The PDK used here is IHP SG13G2 with a modified .lib file: the timing, capacitance and power values were changed, while the .lef, .gds and wire RC files are unchanged. All results below are for the modified .lib, and differ from what the original PDK gives.

File: src/rtl/rgb_pwm_ctrl.sv
// Multi-channel LED PWM controller for the iCE40 SB_RGBA_DRV PWM inputs.
// Each channel runs OFF / STATIC / BLINK / BREATHE; settings take effect only at PWM period boundaries.
module rgb_pwm_ctrl #(
    parameter int NCH             = 3,
    parameter int PWM_BITS        = 8,
    parameter int PRESCALE        = 188,
    parameter int BLINK_PERIODS   = 250,
    parameter int BREATHE_PERIODS = 2,
    localparam int CHW            = (NCH > 1) ? $clog2(NCH) : 1
) (
    input  logic                clk,
    input  logic                rst,
    input  logic                cfg_we,
    input  logic [CHW-1:0]      cfg_ch,
    input  logic [1:0]          cfg_mode,
    input  logic [PWM_BITS-1:0] cfg_duty,
    output logic [NCH-1:0]      pwm,
    output logic                period_end
);
    localparam int PRE_W = (PRESCALE > 1) ? $clog2(PRESCALE) : 1;
    localparam int BLK_W = (BLINK_PERIODS > 1) ? $clog2(BLINK_PERIODS) : 1;
    localparam int BRE_W = (BREATHE_PERIODS > 1) ? $clog2(BREATHE_PERIODS) : 1;

    typedef enum logic [1:0] {
        MODE_OFF     = 2'b00,
        MODE_STATIC  = 2'b01,
        MODE_BLINK   = 2'b10,
        MODE_BREATHE = 2'b11
    } mode_e;

    logic [PRE_W-1:0]    pre_q, pre_d;
    logic [PWM_BITS-1:0] pcnt_q, pcnt_d;
    logic [BLK_W-1:0]    blk_q, blk_d;
    logic [BRE_W-1:0]    bre_q, bre_d;
    logic                blink_ph_q, blink_ph_d;
    logic                tick;
    logic                blk_wrap;
    logic                step;

    assign tick       = (pre_q == PRE_W'(PRESCALE - 1));
    assign period_end = tick && (pcnt_q == '1);
    assign blk_wrap   = (blk_q == BLK_W'(BLINK_PERIODS - 1));
    assign step       = period_end && (bre_q == BRE_W'(BREATHE_PERIODS - 1));

    always_comb begin
        pre_d      = tick ? '0 : pre_q + 1'b1;
        pcnt_d     = tick ? pcnt_q + 1'b1 : pcnt_q;
        blk_d      = blk_q;
        bre_d      = bre_q;
        blink_ph_d = blink_ph_q;
        if (period_end) begin
            blk_d      = blk_wrap ? '0 : blk_q + 1'b1;
            bre_d      = step ? '0 : bre_q + 1'b1;
            blink_ph_d = blink_ph_q ^ blk_wrap;
        end
    end

    always_ff @(posedge clk) begin
        if (rst) begin
            pre_q      <= '0;
            pcnt_q     <= '0;
            blk_q      <= '0;
            bre_q      <= '0;
            blink_ph_q <= 1'b0;
        end else begin
            pre_q      <= pre_d;
            pcnt_q     <= pcnt_d;
            blk_q      <= blk_d;
            bre_q      <= bre_d;
            blink_ph_q <= blink_ph_d;
        end
    end

    for (genvar gi = 0; gi < NCH; gi++) begin : g_ch
        mode_e               sh_mode_q, act_mode_q;
        logic [PWM_BITS-1:0] sh_duty_q, act_duty_q;
        logic [PWM_BITS-1:0] level_q, level_d;
        logic                dir_q, dir_d;
        logic [PWM_BITS-1:0] eff;
        logic                pwm_q;
        logic                wr_hit;

        // Out-of-range channel numbers never match any gi, so they are dropped here.
        assign wr_hit = cfg_we && (cfg_ch == CHW'(gi));

        always_comb begin
            level_d = level_q;
            dir_d   = dir_q;
            if (period_end && sh_mode_q == MODE_BREATHE && act_mode_q != MODE_BREATHE) begin
                level_d = '0;
                dir_d   = 1'b1;
            end else if (step && act_mode_q == MODE_BREATHE) begin
                if (dir_q) begin
                    if (level_q < act_duty_q) level_d = level_q + 1'b1;
                    else                      dir_d   = 1'b0;
                end else begin
                    if (level_q != '0) level_d = level_q - 1'b1;
                    else               dir_d   = 1'b1;
                end
            end
        end

        always_comb begin
            eff = '0;
            case (act_mode_q)
                MODE_STATIC:  eff = act_duty_q;
                MODE_BLINK:   eff = blink_ph_q ? act_duty_q : '0;
                MODE_BREATHE: eff = level_q;
                default:      eff = '0;
            endcase
        end

        always_ff @(posedge clk) begin
            if (rst) begin
                sh_mode_q  <= MODE_OFF;
                sh_duty_q  <= '0;
                act_mode_q <= MODE_OFF;
                act_duty_q <= '0;
                level_q    <= '0;
                dir_q      <= 1'b1;
                pwm_q      <= 1'b0;
            end else begin
                if (wr_hit) begin
                    sh_mode_q <= mode_e'(cfg_mode);
                    sh_duty_q <= cfg_duty;
                end
                // Loading from the pre-write shadow makes a coincident write land one period later.
                if (period_end) begin
                    act_mode_q <= sh_mode_q;
                    act_duty_q <= sh_duty_q;
                end
                level_q <= level_d;
                dir_q   <= dir_d;
                pwm_q   <= (pcnt_q < eff);
            end
        end

        assign pwm[gi] = pwm_q;
    end

endmodule

File: config.mk
export PLATFORM = ihp-sg13g2
export DESIGN_NAME = rgb_pwm_ctrl
export DESIGN_NICKNAME = d
export VERILOG_FILES = /design/src/rtl/rgb_pwm_ctrl.sv
export SDC_FILE = /design/constraint.sdc
export NUM_CORES = 1
export LEC_CHECK = 0
export BUFFER_PORTS_ARGS = -buffer_cell sg13g2_buf_2
export CORE_ASPECT_RATIO = 1.5
export CORE_MARGIN = 20
export CORE_UTILIZATION = 60
export CTS_CLUSTER_DIAMETER = 150
export DETAILED_ROUTE_END_ITERATION = 8
export LIB_FILES = /design/modified/sg13g2_stdcell_typ_1p20V_25C.lib
export PLACE_DENSITY = 0.85
export SETUP_SLACK_MARGIN = 0.05
export SYNTH_ARGS = -nofsm -noshare
export SYNTH_HDL_FRONTEND = slang
export SYNTH_SLANG_ARGS = --single-unit
File: constraint.sdc
create_clock -name clk -period 1.4 [get_ports clk]
set_input_delay 0.28 -clock clk [delete_from_list [all_inputs] [get_ports clk]]
set_output_delay 0.28 -clock clk [all_outputs]
set_load 0.02 [all_outputs]
File: ihp-sg13g2_excerpts/config.mk
# Some lines of ihp-sg13g2/config.mk
# A value set with ?= is a default, which the design's own settings replace.
export DONT_USE_CELLS += \
sg13g2_lgcp_1 \
sg13g2_sighold \
sg13g2_slgcp_1 \
sg13g2_dfrbp_2
export IO_PLACER_V ?= Metal2
export IO_PLACER_H ?= Metal3
export CORE_MARGIN ?= 17.5
export PLACE_DENSITY ?= 0.65
export MIN_ROUTING_LAYER    ?= Metal2
export MAX_ROUTING_LAYER    ?= Metal5
File: ihp-sg13g2_excerpts/tech.lef
# Some lines of ihp-sg13g2/lef/sg13g2_tech.lef
LAYER Metal1
  TYPE ROUTING ;
  DIRECTION HORIZONTAL ;
  PITCH 0.42 ;
  WIDTH 0.16 ;
END Metal1
LAYER Metal2
  TYPE ROUTING ;
  DIRECTION VERTICAL ;
  PITCH 0.48 ;
  WIDTH 0.20 ;
END Metal2
LAYER Metal3
  TYPE ROUTING ;
  DIRECTION HORIZONTAL ;
  PITCH 0.42 ;
  WIDTH 0.20 ;
END Metal3
LAYER Metal4
  TYPE ROUTING ;
  DIRECTION VERTICAL ;
  PITCH 0.48 ;
  WIDTH 0.20 ;
END Metal4
LAYER Metal5
  TYPE ROUTING ;
  DIRECTION HORIZONTAL ;
  PITCH 0.42 ;
  WIDTH 0.20 ;
END Metal5
# Some lines of ihp-sg13g2/lef/sg13g2_stdcell.lef
SITE CoreSite
  CLASS CORE ;
  SIZE 0.48 BY 3.78 ;
END CoreSite
File: ihp-sg13g2_excerpts/setRC.tcl
# Some lines of ihp-sg13g2/setRC.tcl
# kohm/um and pF/um, for estimates until the routed wires are extracted.
set_layer_rc -layer Metal2 -resistance 2.53519E-03 -capacitance 1.69121E-04
set_layer_rc -layer Metal3 -resistance 1.54329E-03 -capacitance 1.82832E-04
set_layer_rc -layer Metal4 -resistance 6.31424E-04 -capacitance 1.66454E-04
set_layer_rc -layer Metal5 -resistance 6.84051E-04 -capacitance 8.57431E-05
set_wire_rc -signal -resistance 2.07259E-03 -capacitance 1.73072E-04
set_wire_rc -clock -resistance 2.48603E-03 -capacitance 1.44812E-04
File: ihp-sg13g2_excerpts/modified/cells.lib
/* modified .lib: these are not the original PDK's values */
/* An excerpt, not the whole library; the values are the modified ones that the flow read. It holds,
   for a selection of cell families, the type with the most total area after synthesis of run 1.
   Some cells of the worst setup path after synthesis of run 1 are included. Delay tables are given
   for some arcs of that path, cut to the rows and columns near its slews and loads. Further tables
   are examples, with their first few index points only. Other cells, attributes and tables are
   omitted. */
/* /design/modified/sg13g2_stdcell_typ_1p20V_25C.lib (modified) */
library (sg13g2_stdcell_typ_1p20V_25C) {
  delay_model : table_lookup;
  capacitive_load_unit (1,pf);
  leakage_power_unit : "1pW";
  time_unit : "1ns";
  voltage_unit : "1V";
  nom_voltage : 1.2;
  power_lut_template (POWER_7x7ds1) {
    variable_1 : input_transition_time;
    variable_2 : total_output_net_capacitance;
  }
  lu_table_template (TIMING_DELAY_7x7ds1) {
    variable_1 : input_net_transition;
    variable_2 : total_output_net_capacitance;
  }
  power_lut_template (passive_POWER_7x1ds1) {
    variable_1 : input_transition_time;
  }
  cell (sg13g2_a21oi_1) {
    area : 9.072;
    cell_leakage_power : 141.951;
    pin (Y) {
      direction : "output";
      function : "!((A1*A2)+B1)";
      max_capacitance : 0.3;
      timing () {
        related_pin : "A1";
        timing_sense : negative_unate;
        timing_type : combinational;
        cell_rise (TIMING_DELAY_7x7ds1) {
          index_1 ("0.0186, 0.0966");
          index_2 ("0.001, 0.0234, 0.039");
          values ( \
            "0.032368, 0.123305, 0.185428", \
            "0.050127, 0.145702, 0.208117" \
          );
        }
      }
      internal_power () {
        related_pin : "B1";
        rise_power (POWER_7x7ds1) {
          index_1 ("0.0186, 0.0966, 0.174");
          index_2 ("0.001, 0.0234");
          values ( \
            "0.00224888, 0.00269757", \
            "0.00218927, 0.00244801", \
            "0.00234369, 0.00237125" \
          );
        }
      }
    }
    pin (A1) {
      direction : "input";
      capacitance : 0.00241114;
      rise_capacitance : 0.00238874;
      fall_capacitance : 0.00243354;
    }
    pin (A2) {
      direction : "input";
      capacitance : 0.00243959;
      rise_capacitance : 0.00247666;
      fall_capacitance : 0.00240253;
    }
    pin (B1) {
      direction : "input";
      capacitance : 0.00230263;
      rise_capacitance : 0.00235904;
      fall_capacitance : 0.00224623;
    }
  }
  cell (sg13g2_and2_1) {
    area : 9.072;
    cell_leakage_power : 126.601;
    pin (X) {
      direction : "output";
      function : "(A*B)";
      max_capacitance : 0.3;
    }
    pin (A) {
      direction : "input";
      capacitance : 0.00185607;
      rise_capacitance : 0.00185739;
      fall_capacitance : 0.00185474;
    }
    pin (B) {
      direction : "input";
      capacitance : 0.00185137;
      rise_capacitance : 0.00189033;
      fall_capacitance : 0.0018124;
    }
  }
  cell (sg13g2_and3_1) {
    area : 12.7008;
    pin (X) {
      direction : "output";
      function : "(A*B*C)";
      max_capacitance : 0.3;
      timing () {
        related_pin : "C";
        timing_sense : positive_unate;
        timing_type : combinational;
        cell_rise (TIMING_DELAY_7x7ds1) {
          index_1 ("0.0186, 0.0966, 0.174");
          index_2 ("0.001, 0.0234");
          values ( \
            "0.0535423, 0.0927285", \
            "0.06864, 0.108166", \
            "0.0794451, 0.119729" \
          );
        }
      }
    }
    pin (A) {
      direction : "input";
      capacitance : 0.00185108;
      rise_capacitance : 0.00184588;
      fall_capacitance : 0.00185627;
    }
    pin (B) {
      direction : "input";
      capacitance : 0.00183552;
      rise_capacitance : 0.00186627;
      fall_capacitance : 0.00180477;
    }
    pin (C) {
      direction : "input";
      capacitance : 0.00184141;
      rise_capacitance : 0.00188093;
      fall_capacitance : 0.0018019;
    }
  }
  cell (sg13g2_buf_1) {
    area : 7.2576;
    cell_leakage_power : 70.6029;
    pin (X) {
      direction : "output";
      function : "A";
      max_capacitance : 0.3;
    }
    pin (A) {
      direction : "input";
      capacitance : 0.00205968;
      rise_capacitance : 0.00208638;
      fall_capacitance : 0.00203299;
    }
  }
  cell (sg13g2_buf_8) {
    area : 23.5872;
    pin (X) {
      direction : "output";
      function : "A";
      max_capacitance : 2.4;
      timing () {
        related_pin : "A";
        timing_sense : positive_unate;
        timing_type : combinational;
        cell_rise (TIMING_DELAY_7x7ds1) {
          index_1 ("0.0186, 0.0966");
          index_2 ("0.001, 0.1872, 0.312");
          values ( \
            "0.0419028, 0.0965332, 0.129434", \
            "0.0702589, 0.125771, 0.15856" \
          );
        }
      }
    }
    pin (A) {
      direction : "input";
      capacitance : 0.00779486;
      rise_capacitance : 0.00792505;
      fall_capacitance : 0.00766468;
    }
  }
  cell (sg13g2_dfrbpq_1) {
    area : 48.9888;
    cell_leakage_power : 454.359;
    pin (Q) {
      direction : "output";
      function : "IQ";
      max_capacitance : 0.3;
      timing () {
        related_pin : "CLK";
        timing_sense : non_unate;
        timing_type : rising_edge;
        cell_rise (TIMING_DELAY_7x7ds1) {
          index_1 ("0.0186, 0.0966, 0.174");
          index_2 ("0.001, 0.0234, 0.039");
          values ( \
            "0.0750298, 0.106347, 0.127139", \
            "0.0930638, 0.124657, 0.145504", \
            "0.105385, 0.13692, 0.157762" \
          );
        }
      }
    }
    pin (CLK) {
      direction : "input";
      capacitance : 0.00182799;
      rise_capacitance : 0.00195977;
      fall_capacitance : 0.00167424;
      internal_power () {
        rise_power (passive_POWER_7x1ds1) {
          index_1 ("0.0186, 0.0966");
          values ( \
            "0.0108259, 0.0104473" \
          );
        }
      }
    }
    pin (D) {
      direction : "input";
      capacitance : 0.000936949;
      rise_capacitance : 0.00093029;
      fall_capacitance : 0.000943615;
    }
    pin (RESET_B) {
      direction : "input";
      capacitance : 0.0033572;
      rise_capacitance : 0.00336375;
      fall_capacitance : 0.00335173;
    }
    ff (IQ,IQN) {
      clear : "RESET_B'";
      clocked_on : "CLK";
      next_state : "D";
    }
  }
  cell (sg13g2_inv_1) {
    area : 5.4432;
    cell_leakage_power : 36.5419;
    pin (Y) {
      direction : "output";
      function : "!(A)";
      max_capacitance : 0.3;
      timing () {
        related_pin : "A";
        timing_sense : negative_unate;
        timing_type : combinational;
        cell_rise (TIMING_DELAY_7x7ds1) {
          index_1 ("0.0186, 0.0966");
          index_2 ("0.001, 0.0234");
          values ( \
            "0.01748, 0.0721624", \
            "0.0338584, 0.108272" \
          );
        }
      }
    }
    pin (A) {
      direction : "input";
      capacitance : 0.00272408;
      rise_capacitance : 0.00277324;
      fall_capacitance : 0.00267492;
    }
  }
  cell (sg13g2_mux2_1) {
    area : 18.144;
    cell_leakage_power : 211.852;
    pin (X) {
      direction : "output";
      function : "(!S*A0)+(S*A1)";
      max_capacitance : 0.3;
      timing () {
        related_pin : "A0";
        timing_sense : positive_unate;
        timing_type : combinational;
        cell_rise (TIMING_DELAY_7x7ds1) {
          index_1 ("0.0186, 0.0966, 0.174");
          index_2 ("0.001, 0.0234");
          values ( \
            "0.0699862, 0.132546", \
            "0.101446, 0.1643", \
            "0.122854, 0.1865" \
          );
        }
      }
    }
    pin (A0) {
      direction : "input";
      capacitance : 0.00183516;
      rise_capacitance : 0.00186319;
      fall_capacitance : 0.00180713;
    }
    pin (A1) {
      direction : "input";
      capacitance : 0.00190384;
      rise_capacitance : 0.00193175;
      fall_capacitance : 0.00187593;
    }
    pin (S) {
      direction : "input";
      capacitance : 0.0033332;
      rise_capacitance : 0.00336375;
      fall_capacitance : 0.00330266;
    }
  }
  cell (sg13g2_nand2_1) {
    area : 7.2576;
    cell_leakage_power : 75.5584;
    pin (Y) {
      direction : "output";
      function : "!(A*B)";
      max_capacitance : 0.3;
      internal_power () {
        related_pin : "B";
        rise_power (POWER_7x7ds1) {
          index_1 ("0.0186, 0.0966, 0.174");
          index_2 ("0.001, 0.0234");
          values ( \
            "0.00115089, 0.00123794", \
            "0.00106088, 0.00115762", \
            "0.00112952, 0.00112124" \
          );
        }
      }
    }
    pin (A) {
      direction : "input";
      capacitance : 0.00193357;
      rise_capacitance : 0.00196152;
      fall_capacitance : 0.00190563;
    }
    pin (B) {
      direction : "input";
      capacitance : 0.00199534;
      rise_capacitance : 0.00207434;
      fall_capacitance : 0.00191633;
    }
  }
  cell (sg13g2_nand4_1) {
    area : 10.8864;
    pin (Y) {
      direction : "output";
      function : "!(A*B*C*D)";
      max_capacitance : 0.3;
      timing () {
        related_pin : "A";
        timing_sense : negative_unate;
        timing_type : combinational;
        cell_fall (TIMING_DELAY_7x7ds1) {
          index_1 ("0.0186, 0.0966, 0.174");
          index_2 ("0.001, 0.0234");
          values ( \
            "0.0422852, 0.174795", \
            "0.06163, 0.199431", \
            "0.0752602, 0.224031" \
          );
        }
      }
    }
    pin (A) {
      direction : "input";
      capacitance : 0.00192359;
      rise_capacitance : 0.00194465;
      fall_capacitance : 0.00190252;
    }
    pin (B) {
      direction : "input";
      capacitance : 0.00201693;
      rise_capacitance : 0.00208168;
      fall_capacitance : 0.00195217;
    }
    pin (C) {
      direction : "input";
      capacitance : 0.00202948;
      rise_capacitance : 0.00210274;
      fall_capacitance : 0.00195621;
    }
    pin (D) {
      direction : "input";
      capacitance : 0.00200956;
      rise_capacitance : 0.00209125;
      fall_capacitance : 0.00192787;
    }
  }
  cell (sg13g2_nor2_1) {
    area : 7.2576;
    cell_leakage_power : 67.9973;
    pin (Y) {
      direction : "output";
      function : "!(A+B)";
      max_capacitance : 0.3;
    }
    pin (A) {
      direction : "input";
      capacitance : 0.00285824;
      rise_capacitance : 0.00283145;
      fall_capacitance : 0.00288503;
    }
    pin (B) {
      direction : "input";
      capacitance : 0.00274392;
      rise_capacitance : 0.0028132;
      fall_capacitance : 0.00267462;
    }
  }
  cell (sg13g2_nor3_1) {
    area : 9.072;
    pin (Y) {
      direction : "output";
      function : "!(A+B+C)";
      max_capacitance : 0.3;
      timing () {
        related_pin : "A";
        timing_sense : negative_unate;
        timing_type : combinational;
        cell_rise (TIMING_DELAY_7x7ds1) {
          index_1 ("0.0186, 0.0966");
          index_2 ("0.001, 0.0234");
          values ( \
            "0.0575749, 0.206702", \
            "0.076755, 0.227238" \
          );
        }
      }
    }
    pin (A) {
      direction : "input";
      capacitance : 0.00283032;
      rise_capacitance : 0.00279192;
      fall_capacitance : 0.00286871;
    }
    pin (B) {
      direction : "input";
      capacitance : 0.00284092;
      rise_capacitance : 0.00283189;
      fall_capacitance : 0.00284997;
    }
    pin (C) {
      direction : "input";
      capacitance : 0.00272483;
      rise_capacitance : 0.00279761;
      fall_capacitance : 0.00265206;
    }
  }
  cell (sg13g2_o21ai_1) {
    area : 9.072;
    cell_leakage_power : 88.648;
    pin (Y) {
      direction : "output";
      function : "!((A1+A2)*B1)";
      max_capacitance : 0.3;
      timing () {
        related_pin : "A1";
        timing_sense : negative_unate;
        timing_type : combinational;
        cell_rise (TIMING_DELAY_7x7ds1) {
          index_1 ("0.0186, 0.0966");
          index_2 ("0.001, 0.0234, 0.039");
          values ( \
            "0.0334207, 0.111813, 0.165492", \
            "0.0476741, 0.128016, 0.181836" \
          );
        }
      }
    }
    pin (A1) {
      direction : "input";
      capacitance : 0.00330412;
      rise_capacitance : 0.0033949;
      fall_capacitance : 0.00321334;
    }
    pin (A2) {
      direction : "input";
      capacitance : 0.00327379;
      rise_capacitance : 0.00345699;
      fall_capacitance : 0.00309059;
    }
    pin (B1) {
      direction : "input";
      capacitance : 0.00314544;
      rise_capacitance : 0.00323363;
      fall_capacitance : 0.00305725;
    }
  }
  cell (sg13g2_or2_1) {
    area : 9.072;
    cell_leakage_power : 82.7244;
    pin (X) {
      direction : "output";
      function : "(A+B)";
      max_capacitance : 0.3;
      timing () {
        related_pin : "A";
        timing_sense : positive_unate;
        timing_type : combinational;
        cell_rise (TIMING_DELAY_7x7ds1) {
          index_1 ("0.0186, 0.0966");
          index_2 ("0.001, 0.0234, 0.039");
          values ( \
            "0.0366384, 0.0795216, 0.107753", \
            "0.0607948, 0.104018, 0.132284" \
          );
        }
      }
    }
    pin (A) {
      direction : "input";
      capacitance : 0.00170344;
      rise_capacitance : 0.00169692;
      fall_capacitance : 0.00170995;
    }
    pin (B) {
      direction : "input";
      capacitance : 0.00158501;
      rise_capacitance : 0.00162078;
      fall_capacitance : 0.00154924;
    }
  }
  cell (sg13g2_tiehi) {
    area : 7.2576;
    cell_leakage_power : 52.8402;
    pin (L_HI) {
      direction : "output";
      function : "1";
    }
  }
  cell (sg13g2_xnor2_1) {
    area : 14.5152;
    cell_leakage_power : 138.285;
    pin (Y) {
      direction : "output";
      function : "!(A^B)";
      max_capacitance : 0.3;
      timing () {
        related_pin : "A";
        timing_sense : non_unate;
        timing_type : combinational;
        cell_rise (TIMING_DELAY_7x7ds1) {
          index_1 ("0.0186, 0.0966");
          index_2 ("0.001, 0.0234, 0.039");
          values ( \
            "0.0299179, 0.102528, 0.151991", \
            "0.0450658, 0.120221, 0.169883" \
          );
        }
      }
    }
    pin (A) {
      direction : "input";
      capacitance : 0.00556557;
      rise_capacitance : 0.00559843;
      fall_capacitance : 0.00553271;
    }
    pin (B) {
      direction : "input";
      capacitance : 0.00503743;
      rise_capacitance : 0.00505851;
      fall_capacitance : 0.00501634;
    }
  }
}
(results with the modified .lib)
* The excerpt's cells in the synthesized netlist of run 1
** Instances and area
- dfrbpq_1 :: number 116, total area 5682.7 µm²
- nand2_1 :: number 165, total area 1197.5 µm²
- a21oi_1 :: number 102, total area 925.3 µm²
- nor2_1 :: number 89, total area 645.9 µm²
- buf_1 :: number 82, total area 595.1 µm²
- mux2_1 :: number 27, total area 489.9 µm²
- nor3_1 :: number 36, total area 326.6 µm²
- nand4_1 :: number 23, total area 250.4 µm²
- xnor2_1 :: number 17, total area 246.8 µm²
- inv_1 :: number 44, total area 239.5 µm²
- o21ai_1 :: number 25, total area 226.8 µm²
- and2_1 :: number 22, total area 199.6 µm²
- and3_1 :: number 11, total area 139.7 µm²
- or2_1 :: number 8, total area 72.6 µm²
- buf_8 :: number 3, total area 70.8 µm²
- tiehi :: number 1, total area 7.3 µm²
- types not in the excerpt (16) :: number 180, total area 2026.0 µm²
- total :: number 951, total area 13342.5 µm²

* Worst setup path after synthesis of run 1, arc by arc
OpenSTA, ideal clock, no wires.
** Launch
- Path kind :: register to output
- Launch clock arrival :: 0.0000 ns
** Arcs
- dfrbpq_1 :: timing arc CLK to Q, edges rise to rise, input transition 0.0000 ns, load 0.0079 pF, arc delay 0.0804 ns
- buf_8 :: timing arc A to X, edges rise to rise, input transition 0.0210 ns, load 0.0162 pF, arc delay 0.0472 ns
- nand4_1 :: timing arc A to Y, edges rise to fall, input transition 0.0164 ns, load 0.0083 pF, arc delay 0.0851 ns
- nor3_1 :: timing arc A to Y, edges fall to rise, input transition 0.0949 ns, load 0.0106 pF, arc delay 0.1410 ns
- and3_1 :: timing arc C to X, edges rise to rise, input transition 0.1289 ns, load 0.0021 pF, arc delay 0.0751 ns
- buf_1 :: timing arc A to X, edges rise to rise, input transition 0.0156 ns, load 0.0092 pF, arc delay 0.0544 ns
- nand4_1 :: timing arc D to Y, edges rise to fall, input transition 0.0355 ns, load 0.0028 pF, arc delay 0.0764 ns
- nor3_1 :: timing arc B to Y, edges fall to rise, input transition 0.0544 ns, load 0.0219 pF, arc delay 0.2022 ns
** At the end point
- Arrival :: 0.7619 ns
- Data required time :: 1.1200 ns
- Path slack :: 0.3581 ns

(results with the modified .lib)
==> qor.yml, run 1 <==
synthesis:
  yosysTopAreaCellShare_pct: 42.59
  seq_area_frac_synth_pct: 42.59
  ys_types: 32
  yosys.area.top_type: "dfrbpq_1"
  synthCells: 951
  ys_top_cells_by_area: "dfrbpq_1 (43%), nand2_1 (9.0%), a21oi_1 (6.9%)"
  yosys_register_bits: 116
  syn_area_sq_mm: 0.01334
  avgSynthCellArea_sq_um: 14.03
  yosys_warnings: 1
min_path:
  worst_hold_path.num_cells: 2
  hold_path.class: "reg -> reg"
  min_from: "g_ch[2].sh_duty_q[5]$_SDFFE_PP0P_"
setup_path:
  crit_chain: "nand4_1 -> buf_1 -> nor4_2 -> and2_1 -> nand3_1 -> nor3_2 -> o21ai_1 -> nor3_2 -> mux2_1"
  worst-path-stages: 9
  ff2ff_path_depth: 9
  crit_top_cell: "nor3_2"
  required_ns: 1.59
  cp_data_arrival_time_ns: 1.43
  r2r-start: "pre_q[3]$_SDFF_PP0_"
  critPathSlowestCell: "nand3_1"
  critical_path.startpoint_type: "flip-flop"
  critical_path.startpoint: "pre_q[3]$_SDFF_PP0_"
  max_stage_delay_ns: 0.17
  crit_fanout: 7
  end_kind: "flip-flop"
  critical_path.top_delay_family: "simple AND/OR/NAND/NOR gates"
  cp.buffers_inverters: 1
  crit_type: "reg -> reg"
timing:
  post-route-min-period_ns: 1.244
  finalSetupTns_ns: 0
  worst_pin_slew_ns: 0.2568
  setup_viol: 0
  final.period_utilization_pct: 88.89
  holdWs_ns: 0.1430
  slew_headroom_pct: 89.76
  slew_viol_final: 0
  drv_fanout: 1
  hold_violations: 0
  skew_ns: 0.01244
  fmax_mhz: 803.6
  rsz0062_at_grt: "false"
detailed_routing:
  dr.pass1.iters: 4
  avgRoutedWirePerCell_um: 22.23
  drtIter0Drc: 503
  drc: 0
  wirelength_mm: 24.48
  viasPerCell: 6.093
  antenna_left: 0
  vias: 6708
floorplan:
  taps: 0
  core_area_sq_mm: 0.02158
  dieHeight_um: 222.6
  pin_count: 19
  rows: 47
  dieArea_sq_mm: 0.03601
  start_util_pct: 61.85
  fp.dieW_um: 161.8
power_and_ir_drop:
  total_power_uw: 8934
  peakVddDrop_uv: 14450
  p_leak_uw: 0.4020
  p_per_area_mw_per_mm2: 574.6
global_routing:
  grt_pass1_vias: 6232
  antenna_found_initial: 0
  grt_pass1_wl_mm: 39.72
  grt-ovfl-total: 0
  grt_start_max_net_pins: 17
  grt_usage_pct: 9.474
placed_design:
  gp_congestion: 0.4629
  placedCellCount: 1039
  dp_hpwl_mm: 18.34
  place.port_buffers: 18
cts:
  clk_latency_ns: 0.25
  cts_max_path_buffers: 3
  cts.clk_slew.worst_paths_ns: 0.02
  cts_tree: "done"
  htreeDepth: 5
  cts_made_buffers: 49
  cts.sinks: 116
  clockRootBuffer: "buf_8"
status:
  status: "complete, but fails checks"
  violations: "max-fanout violations"
layout:
  layout.cells.non_filler: 1101
  drive_above_1_share_pct: 7.084
  n_antenna_cell: 0
  fin_nets: 1106
  syn_to_final_growth_pct: 16.52
flow_run:
  maxCapViolations: 0
## flip-flops by register name, summed over array words and instances (netlist names)
| name | cells |
|---|---|
| g_ch.sh_duty_q | 24 |
| g_ch.sh_mode_q | 6 |
| blk_q | 8 |
| g_ch.pwm_q | 3 |
| bre_q | 1 |
| pcnt_q | 8 |
| g_ch.act_mode_q | 6 |
| g_ch.dir_q | 3 |
| blink_ph_q | 1 |
| pre_q | 8 |
| g_ch.level_q | 24 |
| g_ch.act_duty_q | 24 |
## layer usage
layer	vias to the layer above	track usage (%)	wire length [um]
Metal5	-	0	0
Metal4	0	0.2050	1628
Metal3	269	11.85	8620
Metal2	2969	27.94	14230
Metal1	3470	-	-
## worst paths after layout
path                                                           end  slack [ns]
worst max-delay path               g_ch[1].level_q[6]$_SDFFE_PP0P_        0.16
worst min register to register  g_ch[2].act_duty_q[5]$_SDFFE_PP0P_        0.14
worst max register to register     g_ch[1].level_q[6]$_SDFFE_PP0P_        0.16
worst min-delay path            g_ch[2].act_duty_q[5]$_SDFFE_PP0P_        0.14
## logic make-up (layout without fill, tap and decap cells)
kind of cell | after synthesis | in the layout | share of synthesized area, %
AO/OA/AOI/OAI | 177 | 177 | 13.35
XOR/XNOR | 26 | 26 | 2.829
buffers and inverters | 137 | 172 | 7.452
flip-flops | 116 | 116 | 42.59
multiplexers | 27 | 27 | 3.672
other | 1 | 116 | 0.05439
AND/OR/NAND/NOR | 467 | 467 | 30.05
## repair_timing
action                     in CTS  in global routing
hold buffers                    0                  0
pin swaps                       0                  1
setup buffers                   0                  1
setup endpoints to repair       1                  1
gates resized for setup         1                  1
## area by class of cell
class / count / area, sq um
clock buffers: 61 / 1591
inverters: 44 / 239.5
flip-flops and latches: 116 / 5683
tie cells: 116 / 841.9
repair buffers: 67 / 518.9
fillers: 1027 / 6027
multi-input cells: 697 / 6673
## cell usage after synthesis, drive strengths merged
cell type	n
nand2	165
dfrbpq	116
a21oi	102
buf	93
nor2	89
inv	44
nor3	44
nand3	38
mux2	27
o21ai	25
nand2b	23
nand4	23
and2	22
a21o	19
nor2b	19
a22oi	17
xnor2	17
a221oi	14
and3	11
xor2	9
nand3b	8
nor4	8
or2	8
or3	5
and4	2
or4	2
tiehi	1
## power by group
group          switching (uW)  internal, uW  total [uW]
combinational             100          36.3         137
sequential               13.7          4440        4460
clock                    1160          3180        4340
total                    1270          7660        8930
## worst reg2reg max path, stage by stage (launching register included)
cell and delay [ns]:
dfrbpq_1 0.09, nand4_1 0.13, buf_1 0.08, nor4_2 0.13, and2_1 0.08, nand3_1 0.17
nor3_2 0.16, o21ai_1 0.13, nor3_2 0.08, mux2_1 0.14
## stage by stage
stage	setup WS [ns]	area [sq um]	util (%)
5_1_grt	0.04162	15550	72.06
6_report	0.1556	15550	72.06
3_3_place_gp	0.2375	13930	64.59
2_1_floorplan	0.3581	14180	-
4_1_cts	0.05693	15530	72.00
3_5_place_dp	0.2104	13930	64.59
## cell usage in the layout, fill, tap and decap left out, drive strengths merged, types with 22 or more instances in the layout
| cell | count |
|---|---|
| dfrbpq | 116 |
| and2 | 22 |
| nand2 | 165 |
| nand3 | 38 |
| tiehi | 116 |
| o21ai | 25 |
| inv | 44 |
| buf | 128 |
| nor3 | 44 |
| a21oi | 102 |
| nand2b | 23 |
| nand4 | 23 |
| nor2 | 89 |
| mux2 | 27 |
Note: power is estimated with default switching activity, not from simulation.
==> run 2, diff against run 1 <==
Settings changed: PLACE_DENSITY 0.85 to 0.78, REMOVE_ABC_BUFFERS from default to 1.
(results with the modified .lib)
==> run 2 against run 1 <==
Effect of this change:
- the run still ends with max-fanout violations unresolved
- non-clock buffer count fell by 1
- cell count barely moved
- cell area barely moved
- critical path depth fell by 3
- hold slack improved by 0.0024 ns
- sequential share of layout area barely moved
- die area did not move
- critical path type is now reg -> out
- critical endpoint is now period_end
- largest power group unchanged
==> qor.yml, run 2 (synthesis results as in run 1) <==
setup_path:
  cp_data_arrival_time_ns: 0.99  # -0.44 ns
  required_ns: 1.12  # -0.47 ns
  crit_end: "period_end"
  r2r-start: "pre_q[1]$_SDFF_PP0_"
  critical_path.startpoint: "pre_q[1]$_SDFF_PP0_"
  ff2ff_path_depth: 9  # unchanged
  reg2reg_slack_ns: 0.17  # about the same
  r2r-end: "g_ch[1].level_q[3]$_SDFFE_PP0P_"
  crit_fanout: 5  # -2
  crit_type: "reg -> out"
  critical_path.startpoint_type: "flip-flop"
  end_kind: "output port"
layout:
  n_antenna_cell: 0  # unchanged
  drive_above_1_share_pct: 7.273  # +0.19 points
  fin_nets: 1105  # -0.090%
  postLayoutCoreUtil_pct: 72.05  # about the same
  top_regs: "g_ch.act_duty_q x24, g_ch.level_q x24, g_ch.sh_duty_q x24"
  mostFrequentLayoutCell: "nand2_1"
  layout_common_cells: "nand2_1 (165), dfrbpq_1 (116), tiehi (116), a21oi_1 (102), nor2_1 (89)"
  syn_to_final_growth_pct: 16.49  # about the same
floorplan:
  pin_count: 19  # unchanged
  start_util_pct: 61.85  # unchanged
  taps: 0  # unchanged
  fp.dieW_um: 161.8  # unchanged
  dieHeight_um: 222.6  # unchanged
  dieArea_sq_mm: 0.03601  # unchanged
  core_area_sq_mm: 0.02158  # unchanged
  rows: 47  # unchanged
detailed_routing:
  drt-metal2-wl_mm: 14.61  # +2.6%
  drc: 0  # unchanged
  wl_metal3_mm: 8.421  # -2.3%
  antenna_left: 0  # unchanged
  route.metal4.wl_mm: 1.235  # -24%
  drtIter0Drc: 450  # -11%
  avgRoutedWirePerCell_um: 22.06  # -0.78%
  dr.pass1.iters: 5  # +1
  wirelength_mm: 24.27  # -0.87%
  viasPerCell: 6.096  # about the same
  vias: 6706  # -0.030%
placed_design:
  dp_hpwl_mm: 18.43  # +0.47%
  gp_congestion: 0.4610  # -0.41%
  place.port_buffers: 18  # unchanged
status:
  status: "complete, but fails checks"
  violations: "max-fanout violations"
cts:
  cts_tree: "done"
  cts_made_buffers: 49  # unchanged
  cts_max_path_buffers: 3  # unchanged
  cts_setup_buffers: 0  # unchanged
  htreeDepth: 5  # unchanged
  hold_buffers: 0  # unchanged
  cts.sinks: 116  # unchanged
  clk_latency_ns: 0.25  # about the same
  clockRootBuffer: "buf_8"
  cts.clk_slew.worst_paths_ns: 0.02  # about the same
  cts_resized: 1  # unchanged
timing:
  slew_headroom_pct: 89.38  # -0.38 points
  post-route-min-period_ns: 1.272  # +0.02715 ns
  rsz0062_at_grt: "true"
  setup_viol: 0  # unchanged
  finalSetupTns_ns: 0  # unchanged
  worst_pin_slew_ns: 0.2663  # +0.009474 ns
  skew_ns: 0.01297  # +0.0005215 ns
  final.period_utilization_pct: 90.83  # +1.9 points
  hold_violations: 0  # unchanged
  fmax_mhz: 786.4  # -2.1%
  slew_viol_final: 0  # unchanged
  drv_fanout: 1  # unchanged
flow_run:
  maxCapViolations: 0  # unchanged
global_routing:
  grt_pass1_wl_mm: 39.05  # -1.7%
  grt_pass1_vias: 6174  # -0.93%
  grt_usage_pct: 9.341  # -0.13 points
  grt-ovfl-total: 0  # unchanged
  antenna_found_initial: 0  # unchanged
  grt_start_max_net_pins: 17  # unchanged
power_and_ir_drop:
  p_leak_uw: 0.4035  # +0.37%
  p_per_area_mw_per_mm2: 574.3  # about the same
  peakVddDrop_uv: 7383  # -49%
min_path:
  hold_path.class: "reg -> reg"
## run 2: cell count changes in the layout (fill, tap and decap cells not counted), sizes merged
cell and delta:
buf -1
## run 2: how the worst min path moves through the flow
stage / startpoint / end / slack (ns) / cells past startpoint
2_1_floorplan: pre_q[0]$_SDFF_PP0_ / pre_q[0]$_SDFF_PP0_ / 0.13 / 1
3_3_place_gp: pre_q[0]$_SDFF_PP0_ / pre_q[0]$_SDFF_PP0_ / 0.14 / 1
3_5_place_dp: g_ch[0].sh_duty_q[3]$_SDFFE_PP0P_ / g_ch[0].act_duty_q[3]$_SDFFE_PP0P_ / 0.14 / 2
4_1_cts: cfg_mode[1] / g_ch[0].sh_mode_q[1]$_SDFFE_PP0P_ / 0.14 / 3
5_1_grt: g_ch[1].sh_mode_q[1]$_SDFFE_PP0P_ / g_ch[1].act_mode_q[1]$_SDFFE_PP0P_ / 0.14 / 2
6_report: g_ch[0].sh_duty_q[3]$_SDFFE_PP0P_ / g_ch[0].act_duty_q[3]$_SDFFE_PP0P_ / 0.15 / 2
## run 2: area by class of cell
type / count / area (sq um)
fillers: 1023 / 6031
repair buffers: 66 / 515.3
flip-flops and latches: 116 / 5683
inverters: 44 / 239.5
clock buffers: 61 / 1591
multi-input cells: 697 / 6673
tie cells: 116 / 841.9
## run 2: where the power goes
part           internal, uW  switching [uW]  total, uW
Clock                  3180            1160       4340
Sequential             4440            12.8       4460
Combinational          36.2            96.6        133
Total                  7660            1260       8930
## run 2: per-stage QoR
| step | hold WS [ns] | worst slack [ns] | power (uW) | std cells | instance area [sq um] |
|---|---|---|---|---|---|
| 4_1_cts | 0.1439 | 0.08710 | 8939 | 1100 | 15530 |
| 6_report | 0.1454 | 0.1284 | 8927 | 1100 | 15540 |
| 3_5_place_dp | 0.1423 | 0.2056 | 4604 | 1039 | 13940 |
| 3_3_place_gp | 0.1404 | 0.2300 | 4601 | 1039 | 13940 |
| 5_1_grt | 0.1385 | 0.02694 | 9141 | 1100 | 15540 |
| 2_1_floorplan | 0.1316 | 0.09814 | 4534 | 973 | 13420 |
## run 2: metal layers
metal	part of all wire, %	track usage [%]
Metal5	0.016	0
Metal2	60	28.03
Metal4	5.1	0.3844
Metal3	35	11.18
## run 2: critical path, stage by stage (launching register included)
cell      delay (ns)
dfrbpq_1        0.10
nand4_1         0.13
nor3_2          0.10
and3_1          0.08
nand4_1         0.10
nor3_2          0.12
buf_2           0.10
==> run 3, diff against run 2 <==
Settings changed: ABC_CLOCK_PERIOD_IN_PS from default to 1030, CORE_UTILIZATION 60 to 57.
Clock period 1.4 ns to 1.03 ns, I/O delays scaled along.
(results with the modified .lib)
==> run 3 against run 2 <==
Effect of this change:
- the flow finishes with violations (max-fanout violations, negative setup slack)
- total power increased by 37%
- routed wire length rose by 12%
- non-clock buffer count up 62
- cell count grew 5.6%
- clock skew is 0.00072 ns lower
- clock-buffer cell count is the same
- combinational power up 62%
- core utilization is 2.0 points higher
- largest cell class unchanged
- largest power group unchanged
==> qor.yml, run 3 (synthesis results as in run 1) <==
placed_design:
  pre_cts_ws_ns: -0.01912  # -0.2247 ns
  gp_congestion: 0.4601  # -0.20%
  dpl-instance-area_sq_mm: 0.01427  # +2.4%
  dp_hpwl_mm: 19.17  # +4.0%
  place.port_buffers: 18  # unchanged
timing:
  setup_viol: 31  # +31
  rsz0062_at_grt: "true"
  setup_slack_ns: -0.1034  # -0.2318 ns
  hold_violations: 0  # unchanged
  slew_headroom_pct: 89.61  # +0.23 points
  worst_pin_slew_ns: 0.2605  # -0.005738 ns
  post-route-min-period_ns: 1.133
  fmax_mhz: 882.3
  skew_ns: 0.01224  # -0.0007211 ns
  slew_viol_final: 0  # unchanged
  drv_fanout: 1  # unchanged
  final.period_utilization_pct: 110.0
  holdWs_ns: 0.07496  # -0.07045 ns
status:
  status: "complete, but fails checks"
  violations: "max-fanout violations, negative setup slack"
setup_path:
  reg2reg_slack_ns: -0.09  # -0.26 ns
  cp_data_arrival_time_ns: 0.93  # -0.06 ns
  crit_type: "reg -> out"
  required_ns: 0.82  # -0.30 ns
  crit_fanout: 2  # -3
  critical_path.startpoint_type: "flip-flop"
  end_kind: "output port"
flow_run:
  maxCapViolations: 0  # unchanged
global_routing:
  grt_start_max_net_pins: 17  # unchanged
  grt_pass1_vias: 6554  # +6.2%
  grt_usage_pct: 9.771  # +0.43 points
  grt_pass1_wl_mm: 42.31  # +8.4%
  antenna_found_initial: 0  # unchanged
  grt-ovfl-total: 0  # unchanged
layout:
  top_regs: "g_ch.act_duty_q x24, g_ch.level_q x24, g_ch.sh_duty_q x24"
  layout_common_cells: "nand2_1 (140), dfrbpq_1 (116), tiehi (116), buf_1 (87), nor2_1 (86)"
  multi_input_area_sq_mm: 0.006996  # +4.8%
  drive_above_1_share_pct: 15.58  # +8.3 points
  fill_cells: 1005  # -1.8%
  mostFrequentLayoutCell: "nand2_1"
  fin_nets: 1167  # +5.6%
  area.sequential_sq_mm: 0.005683  # unchanged
  syn_to_final_growth_pct: 25.13
  final_area_sq_mm: 0.01670  # +7.4%
  postLayoutCoreUtil_pct: 74.02  # +2.0 points
  n_antenna_cell: 0  # unchanged
floorplan:
  taps: 0  # unchanged
  rows: 48  # +2.1%
  start_util_pct: 59.15  # -2.7 points
  core_area_sq_mm: 0.02256  # +4.5%
  dieArea_sq_mm: 0.03750  # +4.1%
  dieHeight_um: 227.4  # +2.1%
  fp.dieW_um: 164.9  # +2.0%
  pin_count: 19  # unchanged
power_and_ir_drop:
  peakVddDrop_uv: 16780  # +130%
  total_power_uw: 12210  # +37%
  p_per_area_mw_per_mm2: 731.4  # +27%
  p_leak_uw: 0.4156  # +3.0%
detailed_routing:
  antenna_left: 0  # unchanged
  dr.pass1.iters: 5  # unchanged
  drt-metal2-wl_mm: 15.76  # +7.9%
  viasPerCell: 6.151  # +0.90%
  route.metal4.wl_mm: 2.034  # +65%
  wl_metal3_mm: 9.478  # +13%
  drc: 0  # unchanged
  drtIter0Drc: 502  # +12%
  wirelength_mm: 27.29  # +12%
  vias: 7148  # +6.6%
  avgRoutedWirePerCell_um: 23.49  # +6.5%
cts:
  cts.sinks: 116  # unchanged
  cts_made_buffers: 49  # unchanged
  htreeDepth: 5  # unchanged
  cts.clk_slew.worst_paths_ns: 0.02  # about the same
  cts_tree: "done"
  cts_max_path_buffers: 3  # unchanged
  clk_latency_ns: 0.26  # about the same
  clockRootBuffer: "buf_8"
min_path:
  hold_path.class: "in -> reg"
run 3: cell types whose count changed in the layout (fill, tap and decap cells not counted), moves of 6 or more:
| cell | delta |
|---|---|
| buf_1 | +29 |
| a21oi_1 | -26 |
| a21oi_2 | +26 |
| nand2_1 | -25 |
| nand2_2 | +25 |
| buf_2 | +16 |
| buf_8 | +8 |
| nor3_1 | -6 |
| nor3_2 | +6 |
run 3: worst paths after layout:
path,start,end,depth (start not counted)
setup reg to reg,pre_q[3]$_SDFF_PP0_,g_ch[1].level_q[2]$_SDFFE_PP0P_,13
hold reg to reg,g_ch[0].sh_duty_q[4]$_SDFFE_PP0P_,g_ch[0].act_duty_q[4]$_SDFFE_PP0P_,2
setup / recovery,pre_q[3]$_SDFF_PP0_,period_end,8
hold / removal,cfg_duty[4],g_ch[0].sh_duty_q[4]$_SDFFE_PP0P_,3
run 3: final cells by class:
type / count / area share [%]
repair buffers: 128 / 8.053
multi-input cells: 697 / 41.90
inverters: 44 / 1.434
tie cells: 116 / 5.042
flip-flops and latches: 116 / 34.04
clock buffers: 61 / 9.531
run 3: worst max-delay path: stages (launching register included):
cell      delay, ns
dfrbpq_1       0.08
nand4_1        0.12
nor3_2         0.07
buf_2          0.07
and3_1         0.07
nand4_1        0.07
nor3_2         0.08
buf_8          0.07
buf_8          0.05
run 3: power by group:
group / internal (uW) / switching [uW]
combinational: 64.1 / 152
sequential: 6040 / 18.2
clock: 4330 / 1610
run 3: what timing repair did:
action	in CTS	in global routing
setup buffers	17	7
pin swaps	21	33
endpoints found under the setup margin	24	61
gates resized for setup	37	80
hold buffers	0	0
hold endpoints to repair	0	0
run 3: through the flow:
stage / TNS, ns / std cells
CTS: -0.7247 / 1155
finish: -1.467 / 1162
global placement: 0 / 1075
detailed placement: -0.03151 / 1077
global route: -4.321 / 1162
floorplan: -3.898 / 973
run 3: routing by layer:
metal / up-vias / part of all wire, % / global-route usage, %
Metal5: - / 0.048 / 0
Metal4: 3 / 7.5 / 0.2860
Metal3: 325 / 35 / 12.18
Metal2: 3223 / 58 / 28.33
Metal1: 3597 / - / -
